===== src/rtl/matmul_pkg.sv =====
// rtl/matmul_pkg.sv - shared defaults and helpers for the matmul reduction path
package matmul_pkg;

   localparam int DEF_WIDTH     = 32;
   localparam int DEF_RES_WIDTH = 37;
   localparam int DEF_DEPTH     = 32;

   typedef enum logic {
      ST_EMPTY = 1'b0,
      ST_FULL  = 1'b1
   } out_state_e;

   // Smallest accumulator width that cannot wrap for depth unsigned width-bit terms
   function automatic int res_width_min(input int width, input int depth);
      return width + $clog2(depth);
   endfunction

endpackage


===== src/rtl/term_counter.sv =====
// rtl/term_counter.sv - mod-DEPTH term index counter with last-term flag
module term_counter #(
   parameter int DEPTH = 32,
   parameter int CW    = (DEPTH > 1) ? $clog2(DEPTH) : 1
) (
   input  logic          clk_i,
   input  logic          rst_i,
   input  logic          en_i,
   output logic [CW-1:0] count_o,
   output logic          is_last_o
);

   logic [CW-1:0] count_q, count_d;

   assign is_last_o = (count_q == CW'(DEPTH - 1));
   assign count_o   = count_q;

   always_comb begin
      count_d = count_q;
      if (en_i) begin
         count_d = is_last_o ? '0 : count_q + CW'(1);
      end
   end

   always_ff @(posedge clk_i) begin
      if (rst_i) begin
         count_q <= '0;
      end else begin
         count_q <= count_d;
      end
   end

endmodule


===== src/rtl/dot_product_accumulator.sv =====
// rtl/dot_product_accumulator.sv - reduces DEPTH product terms into one widened dot product
module dot_product_accumulator
   import matmul_pkg::*;
#(
   parameter int WIDTH     = DEF_WIDTH,
   parameter int RES_WIDTH = DEF_RES_WIDTH,
   parameter int DEPTH     = DEF_DEPTH,
   parameter int CW        = (DEPTH > 1) ? $clog2(DEPTH) : 1
) (
   input  logic                 clk_i,
   input  logic                 rst_i,
   input  logic                 in_valid_i,
   output logic                 in_ready_o,
   input  logic [WIDTH-1:0]     in_data_i,
   output logic                 out_valid_o,
   input  logic                 out_ready_i,
   output logic [RES_WIDTH-1:0] out_data_o,
   output logic [CW-1:0]        term_idx_o
);

   if (DEPTH < 1 || RES_WIDTH < res_width_min(WIDTH, DEPTH)) begin : g_bad_params
      $fatal(1, "dot_product_accumulator: DEPTH must be >= 1 and RES_WIDTH >= WIDTH+clog2(DEPTH)");
   end

   logic [RES_WIDTH-1:0] acc_q, acc_d;
   logic [RES_WIDTH-1:0] out_data_q, out_data_d;
   logic                 out_valid_q, out_valid_d;
   logic [RES_WIDTH-1:0] term_ext, sum_base, sum;
   logic                 accept, is_last;
   out_state_e           state;

   // The output register's occupancy is the only state; no separate FSM register.
   assign state      = out_valid_q ? ST_FULL : ST_EMPTY;
   assign in_ready_o = (state == ST_EMPTY) || out_ready_i;
   assign accept     = in_valid_i && in_ready_o;

   term_counter #(.DEPTH(DEPTH), .CW(CW)) u_term_counter (
      .clk_i     (clk_i),
      .rst_i     (rst_i),
      .en_i      (accept),
      .count_o   (term_idx_o),
      .is_last_o (is_last)
   );

   // First term of a vector restarts the sum, so no clear cycle between vectors.
   always_comb begin
      term_ext               = '0;
      term_ext[WIDTH-1:0]    = in_data_i;
      sum_base               = (term_idx_o == '0) ? '0 : acc_q;
      sum                    = sum_base + term_ext;
   end

   always_comb begin
      acc_d       = acc_q;
      out_data_d  = out_data_q;
      out_valid_d = out_valid_q;
      if (out_valid_q && out_ready_i) begin
         out_valid_d = 1'b0;
      end
      if (accept) begin
         if (is_last) begin
            out_data_d  = sum;
            out_valid_d = 1'b1;
         end else begin
            acc_d = sum;
         end
      end
   end

   always_ff @(posedge clk_i) begin
      if (rst_i) begin
         acc_q       <= '0;
         out_data_q  <= '0;
         out_valid_q <= 1'b0;
      end else begin
         acc_q       <= acc_d;
         out_data_q  <= out_data_d;
         out_valid_q <= out_valid_d;
      end
   end

   assign out_valid_o = out_valid_q;
   assign out_data_o  = out_data_q;

endmodule


===== config.mk =====
export PLATFORM = asap7
export DESIGN_NAME = dot_product_accumulator
export DESIGN_NICKNAME = d
export VERILOG_FILES = /design/src/rtl/matmul_pkg.sv /design/src/rtl/term_counter.sv /design/src/rtl/dot_product_accumulator.sv
export SDC_FILE = /design/constraint.sdc
export NUM_CORES = 1
export LEC_CHECK = 0
export ABC_AREA = 1
export BUFFER_PORTS_ARGS = -buffer_cell BUFx4_ASAP7_75t_R
export CAP_MARGIN = 30
export CORE_UTILIZATION = 40
export CORNER = TC
export DETAILED_ROUTE_END_ITERATION = 6
export PLACE_DENSITY = 0.63
export SYNTH_ARGS = -nofsm -noshare
export SYNTH_HDL_FRONTEND = slang
export SYNTH_SLANG_ARGS = --single-unit

===== constraint.sdc =====
# times in ps, capacitances in fF
create_clock -name clk_i -period 510 [get_ports clk_i]
set_clock_uncertainty 15 [all_clocks]
set_input_delay 153 -clock clk_i [delete_from_list [all_inputs] [get_ports clk_i]]
set_output_delay 153 -clock clk_i [all_outputs]
set_load 2 [all_outputs]

==> impl_metrics.yaml, run 1 <==
sta:
  relSlewSlack: 0.650
  fin_crit_sh: 0.889
  tns_ps: 0
  worst_pin_slew_ps: 112
  final-hold-violation-count: 0
  final.min_clock_period_ps: 453
  rsz0062_at_grt: "no"
  fin_hold_ws_ps: 38.0
  max_freq_ghz: 2.21
  setup_viol: 0
  slew_viol_final: 0
clock_network:
  postCtsSetupBuffers: 0
  cts_root_buf: "BUFx4"
  cts_tree: "done"
  cts_buffers: 9
  cts.repair.resized: 0
  htreeDepth: 3
  insertion_delay_ps: 67
  cts_hold_buffers: 0
  clock_path_buffers: 2
  cts.clk_slew.worst_paths_ps: 24
  cts.sinks: 80
global_route:
  grt_pass1_vias: 6625
  overflow: 0
  grt_pass1_wl_um: 3270
  grtUsageTotal: 0.0836
  grt_max_degree: 43
logic_synthesis:
  synth_area_leader_cell: "DFFHQNx1"
  syn_avg_cell_area_um2: 0.113
  ys_async_sr_fraction: 0
  synthCells: 862
  synth-seq-area-share: 0.239
  yosys.area_share.adder: 0.00209
  ys_types: 33
  synth-compound-area-share: 0.344
  yosysTopAreaCellShare: 0.239
  synthFlopType: "DFFHQNx1"
  syn-num-nets: 899
  yosysWarningCount: 1
  ys_seq_elements: 80
  synth_comb_area_leader: "compound AO/OA/AOI/OAI gates"
  yosys.area_share.simple: 0.210
  synth_xor_area_frac: 0.0943
  synth_area_um2: 97.7
  yosys-top-cells-area: "DFFHQNx1 24%, AOI21x1 12%, OAI21x1 9.6%, INVx1 8.2%, XOR2x2 7.2%"
final_layout:
  final_util: 0.457
  antenna_cells: 0
  fill_cells: 1322
  final_nets: 972
  final_area_um2: 109
  layout_common_cells: "182 x INVx1, 100 x AOI21x1, 88 x BUFx4"
  final_common_cell: "INVx1"
  drive_above_1_share: 0.272
  area_growth_pct: 11.9
floorplan:
  die_width_um: 17.6
  rows: 57
  dieArea_um2: 311
  ios: 80
  die_y_um: 17.6
  start_util: 0.408
  core_area_um2: 239
critical_path:
  r2r_end: "out_data_o[33]"
  crit_arrival_ps: 489
  path_common_cell: "AOI21x1"
  slowest_delay_ps: 79
  worst-path-buf-inv: 3
  worst_setup_path_end_kind: "flop"
  critPathRequiredTime_ps: 546
  r2r_slack_ps: 57
  r2r_cells: 14
  crit_chain: "NAND2x2 -> NOR2x2 -> BUFx3 -> AOI21x1 -> INVx1 -> FAx1 -> INVx1 -> OAI21x1 -> AOI21x1 -> OAI21x1 -> AOI21x1 -> OAI21x1 -> NAND2x1 -> AOI21x1"
  reg2reg_from: "u_term_counter.count_o[1]"
  cp_slowest_cell: "DFFHQNx1"
  criticalPathCategory: "reg2reg"
  path_delay_family: "compound AO/OA/AOI/OAI gates"
  critical_path.max_fanout: 12
  critPathLaunch: "u_term_counter.count_o[1]"
  worstSetupStartpointType: "flop"
routing:
  wl_m3_um: 1080
  vias: 6907
  drt_drc_violations_left: 0
  first_iter_violations: 38
  wl_m4_um: 123
  routed_wl_um: 2070
  wire_per_inst_um: 1.96
  antenna_left: 0
  viasPerCell: 6.57
  wl_m2_um: 807
  dr.pass1.iters: 3
placed_design:
  placed_area_um2: 107
  port-buffer-count: 79
  gp_congestion: 0.567
  dpl.hpwl_um: 1690
min_path:
  holdPathEnd: "out_data_o[19]"
  min_path_cells: 1
  hold_start: "out_data_o[19]"
  hp-class: "reg2reg"
run_status:
  status: "finished, final reports clean"
power:
  powerDensity_nw_per_um2: 4670
  vdd_ir_drop_max_mv: 1.92
  power_leakage_nw: 98.1
flow_run:
  max-cap-violations: 0
[state kept, by name (all words and copies together), names as in the netlist]
register and cells:
u_term_counter.count_o 5, out_valid_o 1, out_data_o 37, acc_q 37
[cell usage after synthesis, types with 2 or more instances]
cell type	number
BUFx6f	5
BUFx2	19
AOI21x1	100
DFFHQNx1	80
NAND2x1	68
NAND2x2	11
NAND3x1	10
XOR2x2	44
INVx2	3
AO21x1	62
AND2x2	24
NOR2x1	60
OAI21x1	80
OA21x2	41
AND3x4	5
XNOR2x2	8
AND3x1	12
XNOR2x1	4
AO22x1	14
OR2x2	3
AND2x4	2
OAI22x1	7
NOR2x2	8
INVx1	183
[where the power goes]
group / switching (mW) / internal (mW) / leakage [nW] / total (mW)
clock network: 0.0656 / 0.0673 / 2.45 / 0.133
registers: 0.00466 / 0.195 / 17.8 / 0.200
logic: 0.107 / 0.0708 / 77.9 / 0.178
[final cells by class]
class | count | area (um^2) | share of cell area
multi-input combinational | 568 | 63.5 | 0.581
sequential | 80 | 23.3 | 0.213
timing repair buffer | 88 | 8.91 | 0.0815
inverter | 188 | 8.35 | 0.0764
tap | 114 | 3.32 | 0.0304
clock buffer | 13 | 1.79 | 0.0164
clock inverter | 1 | 0.0729 | 0.000667
[stage by stage]
| step | power, mW | std cells | setup WS [ps] |
|---|---|---|---|
| after detailed placement | 0.387 | 1038 | 54.0 |
| after CTS | 0.515 | 1052 | 55.1 |
| after floorplan | 0.362 | 862 | 91.3 |
| final | 0.511 | 1052 | 56.7 |
| after global routing | 0.528 | 1052 | 33.0 |
| after global placement | 0.386 | 1038 | 58.9 |
[worst register-to-register path: cells and delay by family (launching register included)]
family,cells,stage delay (ps)
adders and majority gates,1,43
DFF,1,79
AOI/OAI and AO/OA,7,167
and+or+nand+nor,3,56
buffers and inverters,3,79
[layer usage]
layer | part of all wire | up-vias | global-route usage
M4 | 0.060 | 56 | 0.0216
M2 | 0.39 | 3729 | 0.183
M1 | - | 2863 | -
M3 | 0.52 | 259 | 0.181
M7 | 0 | - | 0
M6 | 0 | 0 | 0
M5 | 0.026 | 0 | 0.0172
[cells by family after synthesis]
logic type	after synthesis
buf+inv	214
simple gates	205
fa+ha+maj	1
flops	80
xor+xnor	57
compound gates	305
[worst max path at each step]
stage,to,slack [ps],cells after the start
floorplan,acc_q[24],91,13
CTS,out_data_o[33],55,14
finish,out_data_o[33],57,14
detailed placement,acc_q[33],54,11
global placement,out_data_o[33],59,11
global route,out_data_o[33],33,14
Power figures use the tool's default switching activity.
==> inputs of run 2 (changes only) <==
--- a/config.mk
+++ b/config.mk
@@ -5,13 +5,13 @@
 export SDC_FILE = /design/constraint.sdc
 export NUM_CORES = 1
 export LEC_CHECK = 0
-export ABC_AREA = 1
+export ABC_AREA = 0
 export BUFFER_PORTS_ARGS = -buffer_cell BUFx4_ASAP7_75t_R
 export CAP_MARGIN = 30
 export CORE_UTILIZATION = 40
 export CORNER = TC
 export DETAILED_ROUTE_END_ITERATION = 6
-export PLACE_DENSITY = 0.63
+export PLACE_DENSITY = 0.62
 export SYNTH_ARGS = -nofsm -noshare
 export SYNTH_HDL_FRONTEND = slang
 export SYNTH_SLANG_ARGS = --single-unit
==> impl_metrics.yaml, run 2 <==
critical_path:
  slowest_delay_ps: 42
  crit_arrival_ps: 537
  r2r_cells: 14
  path_delay_family: "compound AO/OA/AOI/OAI gates"
  path_common_cell: "OA31x2"
  criticalPathCategory: "in2reg"
  critical_path.max_fanout: 9
  critPathRequiredTime_ps: 550
  cp_slowest_cell: "AO211x2"
  worstSetupStartpointType: "input port"
  worst_setup_path_end_kind: "flop"
  worst-path-buf-inv: 3
  crit_chain: "BUFx4 -> INVx1 -> OR3x1 -> FAx1 -> BUFx3 -> AO21x1 -> AND2x2 -> OA21x2 -> OA33x2 -> OA211x2 -> OA31x2 -> AO211x2 -> AND4x1 -> OA31x2"
  worst-path-stages: 14
  r2r_slack_ps: 17
floorplan:
  die_y_um: 19.6
  start_util: 0.408
  dieArea_um2: 383
  rows: 64
  die_width_um: 19.6
  ios: 80
  core_area_um2: 302
routing:
  drt_drc_violations_left: 0
  viasPerCell: 8.09
  vias: 10331
  wire_per_inst_um: 2.53
  first_iter_violations: 256
  dr.pass1.iters: 4
  antenna_left: 0
  routed_wl_um: 3230
logic_synthesis:
  synthMostInstantiatedCell: "INVx1"
  synth-seq-area-share: 0.189
  syn_avg_cell_area_um2: 0.116
  yosys-top-cells-area: "DFFHQNx1 19%, OA211x2 7.1%, NAND2x1 5.8%, OA21x2 5.6%, XNOR2x2 5.5%"
  synth_area_um2: 123
  syn-num-nets: 1103
  ys_async_sr_fraction: 0
  synthFlopType: "DFFHQNx1"
  synthCells: 1066
  synth_area_leader_cell: "DFFHQNx1"
  ys_seq_elements: 80
  yosysWarningCount: 1
  synth_common_cells: "116 x INVx1, 82 x NAND2x1, 80 x DFFHQNx1"
  ys_types: 42
  yosysTopAreaCellShare: 0.189
min_path:
  min_path_cells: 1
  hp-class: "reg2reg"
power:
  vdd_ir_drop_max_mv: 1.75
  powerDensity_nw_per_um2: 4680
  power_leakage_nw: 131
  finalPower_uw: 646
clock_network:
  cts_hold_buffers: 0
  cts_tree: "done"
  cts_buffers: 9
  cts.sinks: 80
  htreeDepth: 3
  cts_root_buf: "BUFx4"
  cts.clk_slew.worst_paths_ps: 30
  postCtsSetupBuffers: 0
  cts.repair.resized: 0
  clock_path_buffers: 2
  insertion_delay_ps: 70
placed_design:
  dpl.hpwl_um: 2450
  placed_area_um2: 135
  port-buffer-count: 79
  gp_congestion: 0.605
global_route:
  grt_pass1_wl_um: 4860
  overflow: 0
  grt_max_degree: 64
  grt_pass1_vias: 9001
  grtUsageTotal: 0.100
final_layout:
  layout_common_cells: "115 x INVx1, 88 x BUFx4, 82 x NAND2x1"
  final_area_um2: 138
  antenna_cells: 0
  register_area_um2: 23.3
  final_nets: 1181
  fill_cells: 1591
  final_common_cell: "INVx1"
  area_growth_pct: 11.8
  multi_input_area_um2: 89.3
  drive_above_1_share: 0.438
sta:
  relSlewSlack: 0.634
  max_freq_ghz: 2.01
  setup_viol: 0
  slew_viol_final: 0
  worst_pin_slew_ps: 117
  rsz0062_at_grt: "no"
  final-hold-violation-count: 0
  fin_crit_sh: 0.975
  final.min_clock_period_ps: 497
flow_run:
  max-cap-violations: 0
run_status:
  status: "finished, final reports clean"
## run 2: changes by cell type in the layout (fill, tap and decap cells not counted), moves of 32 or more
cell     change
BUFx3       +48
XNOR2x2     +34
OAI21x1     -58
AOI21x1     -80
OA211x2     +75
AND2x2      +45
OR3x1       +35
XOR2x2      -32
INVx1       -67
## run 2: path summary, 6_finish.rpt
path,start,to
max,in_data_i[0],acc_q[36]
min,out_data_o[30],out_data_o[30]
min reg2reg,out_data_o[30],out_data_o[30]
max reg2reg,u_term_counter.count_o[3],acc_q[36]
## run 2: metal layers
layer,vias up,wire (um),global-route usage
M7,-,0,0
M6,0,0,0
M5,0,80,0.0208
M4,76,294,0.0261
M3,583,1570,0.203
M2,5699,1280,0.236
M1,3973,-,-
## run 2: cell families after synthesis
group	after synthesis	synth area share
AND/OR/NAND/NOR	372	0.284
flip-flops	80	0.189
XOR/XNOR	55	0.0716
AO/OA/AOI/OAI	364	0.360
buffers and inverters	188	0.0869
adder cells (fa/ha/maj)	7	0.00804
## run 2: where the power goes
part           leakage, nW  total (mW)  switching (mW)  internal, mW
Clock                 4.07       0.186          0.0773         0.109
Sequential            17.8       0.206          0.0114         0.194
Combinational          110       0.254           0.135         0.118
## run 2: stage by stage
stage | setup TNS (ps) | std cells | hold slack, ps | utilization | setup slack (ps)
after floorplan | -1779 | 1066 | 35.2 | - | -83.0
after global placement | -1081 | 1259 | 41.7 | 0.446 | -58.4
after detailed placement | -1116 | 1259 | 41.8 | 0.446 | -59.8
after CTS | 0 | 1275 | 41.2 | 0.456 | 6.85
after global routing | 0 | 1277 | 43.8 | 0.456 | 5.71
final | 0 | 1277 | 41.1 | 0.456 | 13.0
## run 2: cell type report
cell class,count,share of cell area
Inverter,116,0.0369
Clock inverter,2,0.00137
Clock buffer,14,0.0191
Multi-Input combinational cell,798,0.648
Tap cell,128,0.0271
Timing Repair Buffer,139,0.0986
Sequential cell,80,0.169
==> inputs of run 3 (changes only) <==
==> constraint.sdc (replaced) <==
# times in ps, capacitances in fF
create_clock -name clk_i -period 630 [get_ports clk_i]
set_clock_uncertainty 15 [all_clocks]
set_input_delay 189 -clock clk_i [delete_from_list [all_inputs] [get_ports clk_i]]
set_output_delay 189 -clock clk_i [all_outputs]
set_load 2 [all_outputs]
==> impl_metrics.yaml, run 3 (same netlist as run 2, synthesis figures left out) <==
run_status:
  status: "finished, final reports clean"
global_route:
  grt_max_degree: 78
  grtUsageTotal: 0.100
  overflow: 0
  grt_pass1_wl_um: 4860
  grt_pass1_vias: 8910
routing:
  wire_per_inst_um: 2.60
  wl_m2_um: 1300
  dr.pass1.iters: 4
  drt_drc_violations_left: 0
  routed_wl_um: 3210
  vias: 10079
  maxUsedRoutingLayer: "M6"
  first_iter_violations: 295
  wl_m3_um: 1580
  viasPerCell: 8.18
  wl_m4_um: 256
  antenna_left: 0
floorplan:
  rows: 64
  core_area_um2: 302
  die_width_um: 19.6
  dieArea_um2: 383
  ios: 80
  die_y_um: 19.6
  start_util: 0.408
sta:
  worst_pin_slew_ps: 193
  max_freq_ghz: 1.74
  fin_crit_sh: 0.914
  final.min_clock_period_ps: 576
  rsz0062_at_grt: "no"
  final-hold-violation-count: 0
  relSlewSlack: 0.398
  setup_viol: 0
  tns_ps: 0
  slew_viol_final: 0
final_layout:
  drive_above_1_share: 0.415
  final_nets: 1136
  final_common_cell: "INVx1"
  layout_common_cells: "115 x INVx1, 88 x BUFx4, 82 x NAND2x1"
  final_util: 0.440
  area_growth_pct: 7.94
  antenna_cells: 0
  instances_no_fill: 1232
  fill_cells: 1597
placed_design:
  port-buffer-count: 79
  dpl.hpwl_um: 2390
  dp.cells: 1216
  gp_congestion: 0.582
power:
  power_leakage_nw: 124
  powerDensity_nw_per_um2: 3550
  vdd_ir_drop_max_mv: 1.28
critical_path:
  crit_arrival_ps: 618
  slowest_delay_ps: 93
  worstSetupStartpointType: "flop"
  path_delay_family: "simple AND/OR/NAND/NOR gates"
  worst-path-buf-inv: 2
  path_common_cell: "OR3x1"
  critical_path.max_fanout: 77
  cp_slowest_cell: "DFFHQNx1"
  crit_chain: "AND5x2 -> BUFx10 -> AOI211x1 -> AND5x1 -> OR3x1 -> AND2x2 -> OA31x2 -> AO211x2 -> BUFx3 -> NOR2x1 -> OR3x1"
  worst_setup_path_end_kind: "flop"
  critPathRequiredTime_ps: 672
  criticalPathCategory: "reg2reg"
clock_network:
  cts.clk_slew.worst_paths_ps: 28
  cts_buffers: 9
  postCtsSetupBuffers: 0
  insertion_delay_ps: 68
  cts_hold_buffers: 0
  cts.repair.resized: 0
  clock_path_buffers: 2
  cts.sinks: 80
  cts_tree: "done"
  htreeDepth: 3
  cts_root_buf: "BUFx4"
flow_run:
  max-cap-violations: 0
min_path:
  hp-class: "reg2reg"
-- run 3: metal layers --
layer,vias up,track usage
M1,3884,-
M4,65,0.0227
M5,3,0.0197
M3,540,0.204
M7,-,0
M6,0,0
M2,5587,0.238
-- run 3: power breakdown --
part | leakage [nW] | internal [mW] | switching, mW | total (mW)
Clock | 2.41 | 0.0511 | 0.0588 | 0.110
Combinational | 103 | 0.0883 | 0.107 | 0.196
Sequential | 17.8 | 0.157 | 0.00983 | 0.167
Total | 124 | 0.297 | 0.176 | 0.473
-- run 3: final cells by class --
class	instances	area (um^2)	area share
clock buffers	13	1.66	0.0125
clock inverters	3	0.248	0.00186
inverters	116	5.09	0.0382
multi-input cells	798	89.3	0.671
flip-flops and latches	80	23.3	0.175
well taps	128	3.73	0.0280
repair buffers	94	9.78	0.0735
-- run 3: final timing paths --
path | from | to | slack, ps | cells after the start
hold reg to reg | out_data_o[30] | out_data_o[30] | 43 | 1
hold / removal | out_data_o[30] | out_data_o[30] | 43 | 1
setup / recovery | u_term_counter.count_o[2] | acc_q[32] | 54 | 11
setup reg to reg | u_term_counter.count_o[2] | acc_q[32] | 54 | 11
-- run 3: through the flow --
step                total power [mW]  hold WS, ps  worst slack (ps)  area (um^2)
global route                   0.487         44.0              72.2          133
floorplan                      0.342         35.2              3.50          124
global placement               0.367         42.1              26.6          131
CTS                            0.473         41.2              94.5          133
finish                         0.473         43.3              54.1          133
detailed placement             0.367         41.7              21.5          131
-- run 3: worst reg2reg max path: stages (launching register included) --
cell      delay (ps)
DFFHQNx1          93
AND5x2            63
BUFx10            43
AOI211x1         119
AND5x1            40
OR3x1             45
AND2x2            31
OA31x2            26
AO211x2           38
BUFx3             27
NOR2x1            10
OR3x1             16
